--- src/rtl/fifo_rd_ctrl.sv ---
// fifo_rd_ctrl: read-side controller for a 512x18 FIFO, streaming captured words through a 3-entry buffer.
// Define FIFO_RD_OFFSET_READBACK_EN to add readback of the almost-empty/almost-full offset registers.
module fifo_rd_ctrl #(
   parameter int WIDTH   = 18,
   parameter int CW      = 16,
   parameter int OFF_RST = 63
) (
   input  logic             clk,
   input  logic             rst,
   input  logic [WIDTH-1:0] fifo_q,
   input  logic             fifo_ef_,
   input  logic             fifo_pae_,
   output logic             fifo_ren_,
   output logic             fifo_oe_,
   output logic             fifo_ld_,
   output logic [WIDTH-1:0] m_data,
   output logic             m_valid,
   input  logic             m_ready,
   output logic             almost_empty,
   output logic [CW-1:0]    rd_count
`ifdef FIFO_RD_OFFSET_READBACK_EN
   ,
   input  logic             cfg_req,
   output logic             cfg_done,
   output logic [10:0]      cfg_pae_off,
   output logic [10:0]      cfg_paf_off
`endif
);

`ifdef FIFO_RD_OFFSET_READBACK_EN
   typedef enum logic [3:0] {BOOT, WARM, RUN, CFG_DRAIN, CFG_LD, CFG_RD0, CFG_RD1, CFG_CAP, CFG_END} state_t;
`else
   typedef enum logic [1:0] {BOOT, WARM, RUN} state_t;
`endif

   state_t           r_state;
   logic             r_ren_;
   logic             r_oe_;
   logic             r_inflight;
   logic             r_ae;
   logic [1:0]       r_cnt;
   logic [WIDTH-1:0] r_buf [3];
   logic [CW-1:0]    r_count;
   logic             w_pop;
   logic             w_xfer;
   logic             w_ren_n;
   logic [1:0]       w_wr_idx;
   logic [1:0]       w_cnt_n;
   logic [WIDTH-1:0] w_buf [3];

`ifdef FIFO_RD_OFFSET_READBACK_EN
   logic             r_ld_;
   logic             r_done;
   logic [10:0]      r_pae;
   logic [10:0]      r_paf;
   assign fifo_ld_    = r_ld_;
   assign cfg_done    = r_done;
   assign cfg_pae_off = r_pae;
   assign cfg_paf_off = r_paf;
`else
   assign fifo_ld_    = 1'b1;
`endif

   // a pop at edge N puts its word on fifo_q, captured into the buffer at edge N+1
   assign w_pop    = ~r_ren_ & fifo_ld_ & fifo_ef_;
   assign w_xfer   = m_valid & m_ready;
   assign w_wr_idx = r_cnt - {1'b0, w_xfer};
   assign w_cnt_n  = w_wr_idx + {1'b0, r_inflight};
   assign w_ren_n  = ({1'b0, w_cnt_n} + {2'b00, w_pop}) > 3'd2;

   assign fifo_ren_    = r_ren_;
   assign fifo_oe_     = r_oe_;
   assign m_data       = r_buf[0];
   assign m_valid      = r_cnt != 2'd0;
   assign almost_empty = r_ae;
   assign rd_count     = r_count;

   always_comb begin
      w_buf[0] = w_xfer ? r_buf[1] : r_buf[0];
      w_buf[1] = w_xfer ? r_buf[2] : r_buf[1];
      w_buf[2] = r_buf[2];
      if (r_inflight && w_wr_idx != 2'd3) w_buf[w_wr_idx] = fifo_q;
   end

   always_ff @(posedge clk or posedge rst) begin
      if (rst) begin
         r_state    <= BOOT;
         r_ren_     <= 1'b1;
         r_oe_      <= 1'b1;
         r_inflight <= 1'b0;
         r_ae       <= 1'b0;
         r_cnt      <= 2'd0;
         r_buf      <= '{default: '0};
         r_count    <= '0;
`ifdef FIFO_RD_OFFSET_READBACK_EN
         r_ld_      <= 1'b1;
         r_done     <= 1'b0;
         r_pae      <= 11'(OFF_RST);
         r_paf      <= 11'(OFF_RST);
`endif
      end else begin
         r_oe_      <= 1'b0;
         r_inflight <= w_pop;
         r_ae       <= ~fifo_pae_;
         r_cnt      <= w_cnt_n;
         r_buf      <= w_buf;
         r_count    <= r_count + CW'(w_xfer);
         case (r_state)
            BOOT: r_state <= WARM;
            WARM: r_state <= RUN;
`ifdef FIFO_RD_OFFSET_READBACK_EN
            RUN: begin
               r_state <= cfg_req ? CFG_DRAIN : RUN;
               r_ren_  <= cfg_req | w_ren_n;
            end
            CFG_DRAIN: begin
               r_ren_ <= 1'b1;
               if (!r_inflight) begin
                  r_state <= CFG_LD;
                  r_ld_   <= 1'b0;
               end
            end
            CFG_LD: begin
               r_state <= CFG_RD0;
               r_ren_  <= 1'b0;
            end
            CFG_RD0: r_state <= CFG_RD1;
            // fifo_q now holds the almost-empty offset; the almost-full one follows a cycle later
            CFG_RD1: begin
               r_state <= CFG_CAP;
               r_ren_  <= 1'b1;
               r_pae   <= fifo_q[10:0];
            end
            CFG_CAP: begin
               r_state <= CFG_END;
               r_ld_   <= 1'b1;
               r_done  <= 1'b1;
               r_paf   <= fifo_q[10:0];
            end
            CFG_END: begin
               r_state <= RUN;
               r_done  <= 1'b0;
            end
`else
            RUN: r_ren_ <= w_ren_n;
`endif
            default: r_state <= BOOT;
         endcase
      end
   end

`ifndef SYNTHESIS
   a_no_overflow: assert property (@(posedge clk) disable iff (rst) !(r_inflight && !w_xfer && r_cnt == 2'd3));
`endif

endmodule

--- config.mk ---
export PLATFORM = ihp-sg13g2
export DESIGN_NAME = fifo_rd_ctrl
export DESIGN_NICKNAME = d
export VERILOG_FILES = /design/src/rtl/fifo_rd_ctrl.sv
export SDC_FILE = /design/constraint.sdc
export NUM_CORES = 1
export LEC_CHECK = 0
export ABC_AREA = 1
export BUFFER_PORTS_ARGS = -buffer_cell sg13g2_buf_2
export CAP_MARGIN = 20
export CORE_UTILIZATION = 35
export CTS_BUF_LIST = sg13g2_buf_4
export DETAILED_ROUTE_END_ITERATION = 12
export PLACE_DENSITY = 0.65
export REMOVE_ABC_BUFFERS = 1
export SYNTH_ARGS = -nofsm -noshare
export SYNTH_HDL_FRONTEND = slang
export SYNTH_SLANG_ARGS = --single-unit
--- constraint.sdc ---
create_clock -name clk -period 1.6 [get_ports clk]
set_input_delay 0.08 -clock clk [delete_from_list [all_inputs] [get_ports clk]]
set_output_delay 0.08 -clock clk [all_outputs]
set_load 0.01 [all_outputs]
--- ihp-sg13g2_excerpts/config.mk ---
# Excerpt of ihp-sg13g2/config.mk
# A value set with ?= is a default, which the design's own settings replace.
export DONT_USE_CELLS += \
sg13g2_lgcp_1 \
sg13g2_sighold \
sg13g2_slgcp_1 \
sg13g2_dfrbp_2
export MIN_ROUTING_LAYER    ?= Metal2
export MAX_ROUTING_LAYER    ?= Metal5
--- ihp-sg13g2_excerpts/tech.lef ---
# Excerpt of ihp-sg13g2/lef/sg13g2_tech.lef
LAYER Metal1
  TYPE ROUTING ;
  DIRECTION HORIZONTAL ;
  PITCH 0.42 ;
  WIDTH 0.16 ;
END Metal1
LAYER Metal2
  TYPE ROUTING ;
  DIRECTION VERTICAL ;
  PITCH 0.48 ;
  WIDTH 0.20 ;
END Metal2
LAYER Metal3
  TYPE ROUTING ;
  DIRECTION HORIZONTAL ;
  PITCH 0.42 ;
  WIDTH 0.20 ;
END Metal3
LAYER Metal4
  TYPE ROUTING ;
  DIRECTION VERTICAL ;
  PITCH 0.48 ;
  WIDTH 0.20 ;
END Metal4
LAYER Metal5
  TYPE ROUTING ;
  DIRECTION HORIZONTAL ;
  PITCH 0.42 ;
  WIDTH 0.20 ;
END Metal5
# Excerpt of ihp-sg13g2/lef/sg13g2_stdcell.lef
SITE CoreSite
  CLASS CORE ;
  SIZE 0.48 BY 3.78 ;
END CoreSite
--- ihp-sg13g2_excerpts/setRC.tcl ---
# Excerpt of ihp-sg13g2/setRC.tcl
# kohm/um and pF/um, for estimates until the routed wires are extracted.
set_layer_rc -layer Metal2 -resistance 2.53519E-03 -capacitance 1.69121E-04
set_layer_rc -layer Metal3 -resistance 1.54329E-03 -capacitance 1.82832E-04
set_layer_rc -layer Metal4 -resistance 6.31424E-04 -capacitance 1.66454E-04
set_layer_rc -layer Metal5 -resistance 6.84051E-04 -capacitance 8.57431E-05
set_wire_rc -signal -resistance 2.07259E-03 -capacitance 1.73072E-04
set_wire_rc -clock -resistance 2.48603E-03 -capacitance 1.44812E-04
--- ihp-sg13g2_excerpts/cells.lib ---
/* Excerpt of the cell library that the flow read, with its values unchanged. Cells: for some kinds
   of gate, the type with the most total area after synthesis. Some cells of the worst setup path
   after synthesis are included. Delay tables are given for some arcs of that path, cut to the rows
   and columns near its slews and loads. Everything else is left out. */
/* ihp-sg13g2/lib/sg13g2_stdcell_typ_1p20V_25C.lib */
library (sg13g2_stdcell_typ_1p20V_25C) {
  delay_model : table_lookup;
  capacitive_load_unit (1,pf);
  leakage_power_unit : "1pW";
  time_unit : "1ns";
  voltage_unit : "1V";
  nom_temperature : 25;
  nom_voltage : 1.2;
  operating_conditions (sg13g2_stdcell_typ_1p20V_25C) {
    process : 1;
    temperature : 25;
    voltage : 1.2;
  }
  lu_table_template (TIMING_DELAY_7x7ds1) {
    variable_1 : input_net_transition;
    variable_2 : total_output_net_capacitance;
  }
  cell (sg13g2_dfrbpq_1) {
    area : 48.9888;
    cell_leakage_power : 510.516;
    pin (Q) {
      direction : "output";
      function : "IQ";
      timing () {
        related_pin : "CLK";
        timing_sense : non_unate;
        timing_type : rising_edge;
        cell_rise (TIMING_DELAY_7x7ds1) {
          index_1 ("0.0186, 0.0966, 0.174");
          index_2 ("0.001, 0.0234");
          values ( \
            "0.156312, 0.221556", \
            "0.193883, 0.259702", \
            "0.219552, 0.28525" \
          );
        }
      }
    }
    pin (CLK) {
      direction : "input";
      capacitance : 0.00276968;
    }
    pin (D) {
      direction : "input";
      capacitance : 0.00141962;
    }
    pin (RESET_B) {
      direction : "input";
      capacitance : 0.00508666;
    }
    ff (IQ,IQN) {
      clear : "RESET_B'";
      clocked_on : "CLK";
      next_state : "D";
    }
  }
  cell (sg13g2_inv_1) {
    area : 5.4432;
    cell_leakage_power : 63.0032;
    pin (Y) {
      direction : "output";
      function : "!(A)";
      timing () {
        related_pin : "A";
        timing_sense : negative_unate;
        timing_type : combinational;
        cell_fall (TIMING_DELAY_7x7ds1) {
          index_1 ("0.0186, 0.0966");
          index_2 ("0.001, 0.0234, 0.039");
          values ( \
            "0.0198838, 0.0721482, 0.106608", \
            "0.0396842, 0.11785, 0.155482" \
          );
        }
      }
    }
    pin (A) {
      direction : "input";
      capacitance : 0.00286745;
    }
  }
  cell (sg13g2_nand4_1) {
    area : 10.8864;
    pin (Y) {
      direction : "output";
      function : "!(A*B*C*D)";
      timing () {
        related_pin : "A";
        timing_sense : negative_unate;
        timing_type : combinational;
        cell_fall (TIMING_DELAY_7x7ds1) {
          index_1 ("0.0966, 0.174");
          index_2 ("0.001, 0.0234");
          values ( \
            "0.0832838, 0.269501", \
            "0.101703, 0.302745" \
          );
        }
      }
    }
    pin (A) {
      direction : "input";
      capacitance : 0.00287103;
    }
    pin (B) {
      direction : "input";
      capacitance : 0.00301034;
    }
    pin (C) {
      direction : "input";
      capacitance : 0.00302907;
    }
    pin (D) {
      direction : "input";
      capacitance : 0.00299934;
    }
  }
  cell (sg13g2_nor3_2) {
    area : 16.3296;
    pin (Y) {
      direction : "output";
      function : "!(A+B+C)";
      timing () {
        related_pin : "B";
        timing_sense : negative_unate;
        timing_type : combinational;
        cell_rise (TIMING_DELAY_7x7ds1) {
          index_1 ("0.0186, 0.0966");
          index_2 ("0.001, 0.0468");
          values ( \
            "0.0646975, 0.269395", \
            "0.0892436, 0.298488" \
          );
        }
      }
    }
    pin (A) {
      direction : "input";
      capacitance : 0.00575969;
    }
    pin (B) {
      direction : "input";
      capacitance : 0.0057518;
    }
    pin (C) {
      direction : "input";
      capacitance : 0.00557185;
    }
  }
  cell (sg13g2_o21ai_1) {
    area : 9.072;
    cell_leakage_power : 126.64;
    pin (Y) {
      direction : "output";
      function : "!((A1+A2)*B1)";
    }
    pin (A1) {
      direction : "input";
      capacitance : 0.00337155;
    }
    pin (A2) {
      direction : "input";
      capacitance : 0.0033406;
    }
    pin (B1) {
      direction : "input";
      capacitance : 0.00320963;
    }
  }
}
---- Cells and area after synthesis, for the excerpt's cell types ----
instances and area
  cell              count  area (um^2)
  dfrbpq_1          78     3,821.1
  o21ai_1           57     517.1
  inv_1             76     413.7
  nor3_2            4      65.3
  nand4_1           1      10.9
  other types (14)  180    1,540.4
  all cells         396    6,368.5

---- Cell delays on the worst setup path before layout ----
No wires, ideal clock.
start of the path
  kind .................................... register to register
  launch clock arrival .................... 0.0000 ns
arc by arc
  cell      arc       edge in and out  slew at the input (ns)  output load (pF)  cell delay (ns)
  dfrbpq_1  CLK -> Q  rise -> rise     0.0000                  0.0159            0.1908
  inv_1     A -> Y    rise -> fall     0.0745                  0.0058            0.0491
  nor3_2    B -> Y    fall -> rise     0.0345                  0.0141            0.1283
  nand4_1   A -> Y    rise -> fall     0.1247                  0.0133            0.1950
  nor3_2    C -> Y    fall -> rise     0.1882                  0.0141            0.1525
  nand3_1   A -> Y    rise -> fall     0.1449                  0.0159            0.1854
  nor3_2    C -> Y    fall -> rise     0.1657                  0.0141            0.1475
  nand3_1   A -> Y    rise -> fall     0.1418                  0.0156            0.1820
  nor3_2    C -> Y    fall -> rise     0.1629                  0.0111            0.1321
  nand3_1   A -> Y    rise -> fall     0.1246                  0.0029            0.0881
  nand2_1   B -> Y    fall -> rise     0.0668                  0.0014            0.0438
at the end point
  data arrival time ....................... 1.4946 ns
  required time ........................... 1.4813 ns
  slack ................................... -0.0133 ns

==> summary.md <==
| Metric | Value |
|---|---|
| Status | `finished, violations left` |
| Failing checks | `max-fanout violations` |
| Top-area cell type share of the netlist area | `60.0%` |
| Mux cell area share after synthesis | `0%` |
| Seq/Total Area, Yosys | `60.0%` |
| Hold Path Depth | `5` |
| Reg2reg path depth | `12` |
| Fin. Hold Viols | `0` |
| Initial antenna violation count | `0` |
| Worst-Skew Late Latency | `280 ps` |
| Largest family of logic cells by synthesized area | `compound AO/OA/AOI/OAI gates` |
| Critical path's slowest cell | `dfrbpq_1` |
| Critical path capture point type | `register` |
| Worst EP arrival | `1650 ps` |
| Ys Warns | `1` |
| Finished Layout Cells | `509` |
| Final period utilization | `92.6%` |
| Well Taps | `0` |
| HPWL Detailed | `8.35 mm` |
| CTS clk-pin slew, worst paths | `50 ps` |
| Final setup fails | `0` |
| CTS tree | `built` |
| CP startpoint kind | `register` |
| Slew HR | `82.3%` |
| Ant diodes | `0` |
| GR Util All Layers | `5.66%` |
| Drt total wl | `11.3 mm` |
| First-pass GRT wire length | `18.6 mm` |
| Hold Path End | `rd_count[0]$_DFF_PP0_` |
| Worst-path fanout max | `5` |
| Root Driver | `buf_4` |
| CP max stage delay | `230 ps` |
| Pwr/cell area | `829 mW/mm²` |
| Post-synthesis simple-gate area fraction | `13.1%` |
| Filler cells | `1,103` |
| Wire length per cell | `22.1 µm` |
| Slew Viols, Final | `0` |
| CP delay by family, top | `simple AND/OR/NAND/NOR gates` |
| Pre-CTS setup slack | `97.6 ps` |
| Synth Instances | `396` |
| Required @ worst endpoint | `1770 ps` |
| Starting Density | `35.8%` |
| GPL Wtd Cong | `0.492` |
| Remaining Overflow, GRT | `0` |
| Buf/Inv on CP | `1` |
| Largest cells by area after synthesis | `dfrbpq_1, o21ai_1, inv_1, a21oi_1, nor3_1` |
| Vias in the first global route | `3,034` |
| Port bufs | `60` |
| Layout cell share with drive strength beyond 1 | `18.5%` |
| Cell Area, Synth | `0.00637 mm²` |
| Worst hold slack | `90.3 ps` |
| Core Area | `0.0178 mm²` |
| Die area | `0.0289 mm²` |
| RSZ-0062 raised after global routing | `true` |
| DR vias/cell | `5.44` |
| Crit. path cell count | `12` |
| Layout Area Growth over Synthesis | `20.2%` |
| Fin util | `43.1%` |
| 1st-iter DRT viols | `147` |
| Critical R2R Capture | `rd_count[15]$_DFF_PP0_` |
| Tmin final | `1480 ps` |
| Largest net degree at the start of global routing | `17` |
| Worst Min Path Start | `m_ready` |
| Mapped Avg Cell Area | `16.1 µm²` |
| Fmax | `675 MHz` |
| Antenna Violating Nets Remaining | `0` |
| Tightest Hold Check Type | `primary input to register` |
| Drt first pass iters | `4` |
| Worst setup path startpoint | `r_cnt[1]$_DFF_PP0_` |
| Number of core rows | `35` |
| Reg-to-reg slack, setup | `120 ps` |
| Die width | `170 µm` |
| Worst Skew | `6.12 ps` |
| Max-fanout violation count | `1` |
| Final nets | `532` |
| Total clock buffers created by CTS | `17` |
| Peak supply drop | `8.28 mV` |
| RR Startpoint | `r_cnt[1]$_DFF_PP0_` |
| XOR/XNOR share of the synthesized area | `2.05%` |
| #FFs+latches synth | `78` |
| Crit-path cells | `nor2_2, nor3_2, nand4_1, nor3_2, nand3_1, nor3_2, nand3_1, buf_4, nor2_1, nand3_1, nand2_1, nand2_1` |
| Max Cap Violations | `0` |
| H-tree depth | `4` |
| Via count | `2,769` |
| Setup CP Type | `register to register` |
| Cell variety after synth | `19` |
| Synth area leader | `dfrbpq_1` |
| CTS max path bufs | `2` |
| Worst slew pin tran | `444 ps` |
| Placed cells | `469` |
| Post-route DRC | `0` |
| Compound-gate portion of the synthesized area | `14.0%` |
| Final WS setup | `118 ps` |
| I/O pins | `62` |
| Clock sinks | `78` |
| Die height | `170 µm` |
| Pleak | `0.670 µW` |
tightest hold or removal path: cells and delay by family:
kind / cells / cell delay, ps
and+or+nand+nor: 3 / 160
buffers and inverters: 2 / 100
state kept, by name, summed over array words and instances, names as in the netlist:
signal,cells
rd_count,16
fifo_oe_,1
fifo_ren_,1
r_inflight,1
r_cnt,2
almost_empty,1
r_state,2
m_data,18
r_buf,36
layout make-up:
type | count | area (µm²) | share of cell area (%)
clock buffer | 17 | 247 | 3.22
clock inverter | 2 | 10.9 | 0.142
inverter | 77 | 421 | 5.50
multi-input combinational | 204 | 1860 | 24.3
sequential | 78 | 3820 | 49.9
tie | 2 | 14.5 | 0.190
timing repair buffer | 129 | 1280 | 16.7
timing repair:
action                     4_1_cts  5_1_grt
resized for setup                0        1
hold endpoints to repair        32        0
hold buffers                    20        0
setup buffers                    0        1
setup endpoints to repair        0        6
cell usage in the layout (no fill, tap or decap), drive strengths merged:
master       Yosys  final
nor2b            6      6
dfrbpq          78     78
nand4            1      1
a22oi            1      1
nand3            6      6
tiehi            1      2
a21oi           40     40
inv             77     79
nor3            40     40
xnor2            4      4
o21ai           57     57
xor2             5      5
nor2            14     14
buf             36    126
nand2           29     29
nand2b           1      1
dlygate4sd3      0     20
per-layer routing:
layer,global-route usage [%],vias to the layer above,wire [µm]
Metal1,-,1532,-
Metal2,13.9,1221,6230
Metal3,9.18,16,4970
Metal4,0,0,69
Metal5,0,-,0
synthesized netlist by cell type:
| cell | instances |
|---|---|
| nor2_2 | 1 |
| nor2_1 | 13 |
| nor2b_1 | 6 |
| nand4_1 | 1 |
| a21oi_1 | 40 |
| a22oi_1 | 1 |
| xnor2_1 | 4 |
| nor3_2 | 4 |
| tiehi | 1 |
| o21ai_1 | 57 |
| xor2_1 | 5 |
| inv_1 | 76 |
| buf_1 | 36 |
| nand2b_1 | 1 |
| nor3_1 | 36 |
| dfrbpq_1 | 78 |
| nand3_1 | 6 |
| nand2_1 | 29 |
| inv_2 | 1 |
per-stage QoR:
stage          area (µm²)  total power [µW]  TNS [ps]
2_1_floorplan        6110              4820     -3820
3_3_place_gp         7050              5500         0
3_5_place_dp         7050              5540         0
4_1_cts              7640              6390         0
5_1_grt              7650              6750     -19.8
6_report             7650              6340         0
report_power, final:
| group | internal (µW) | switching (µW) |
|---|---|---|
| Clock | 390 | 423 |
| Combinational | 691 | 974 |
| Sequential | 3690 | 179 |
kinds of logic after synthesis:
logic type / after synthesis
AO/OA/AOI/OAI: 98
XOR/XNOR: 9
buffers and inverters: 113
flip-flops: 78
other: 1
AND/OR/NAND/NOR: 97
worst max path at each step:
stage | slack (ps) | endpoint
after global placement | 190 | rd_count[15]$_DFF_PP0_
final | 120 | rd_count[15]$_DFF_PP0_
after floorplan | -40 | almost_empty$_DFF_PP0_
after CTS | 80 | rd_count[15]$_DFF_PP0_
after global routing | -20 | rd_count[15]$_DFF_PP0_
after detailed placement | 100 | rd_count[15]$_DFF_PP0_
(Power assumes the default switching activity.)
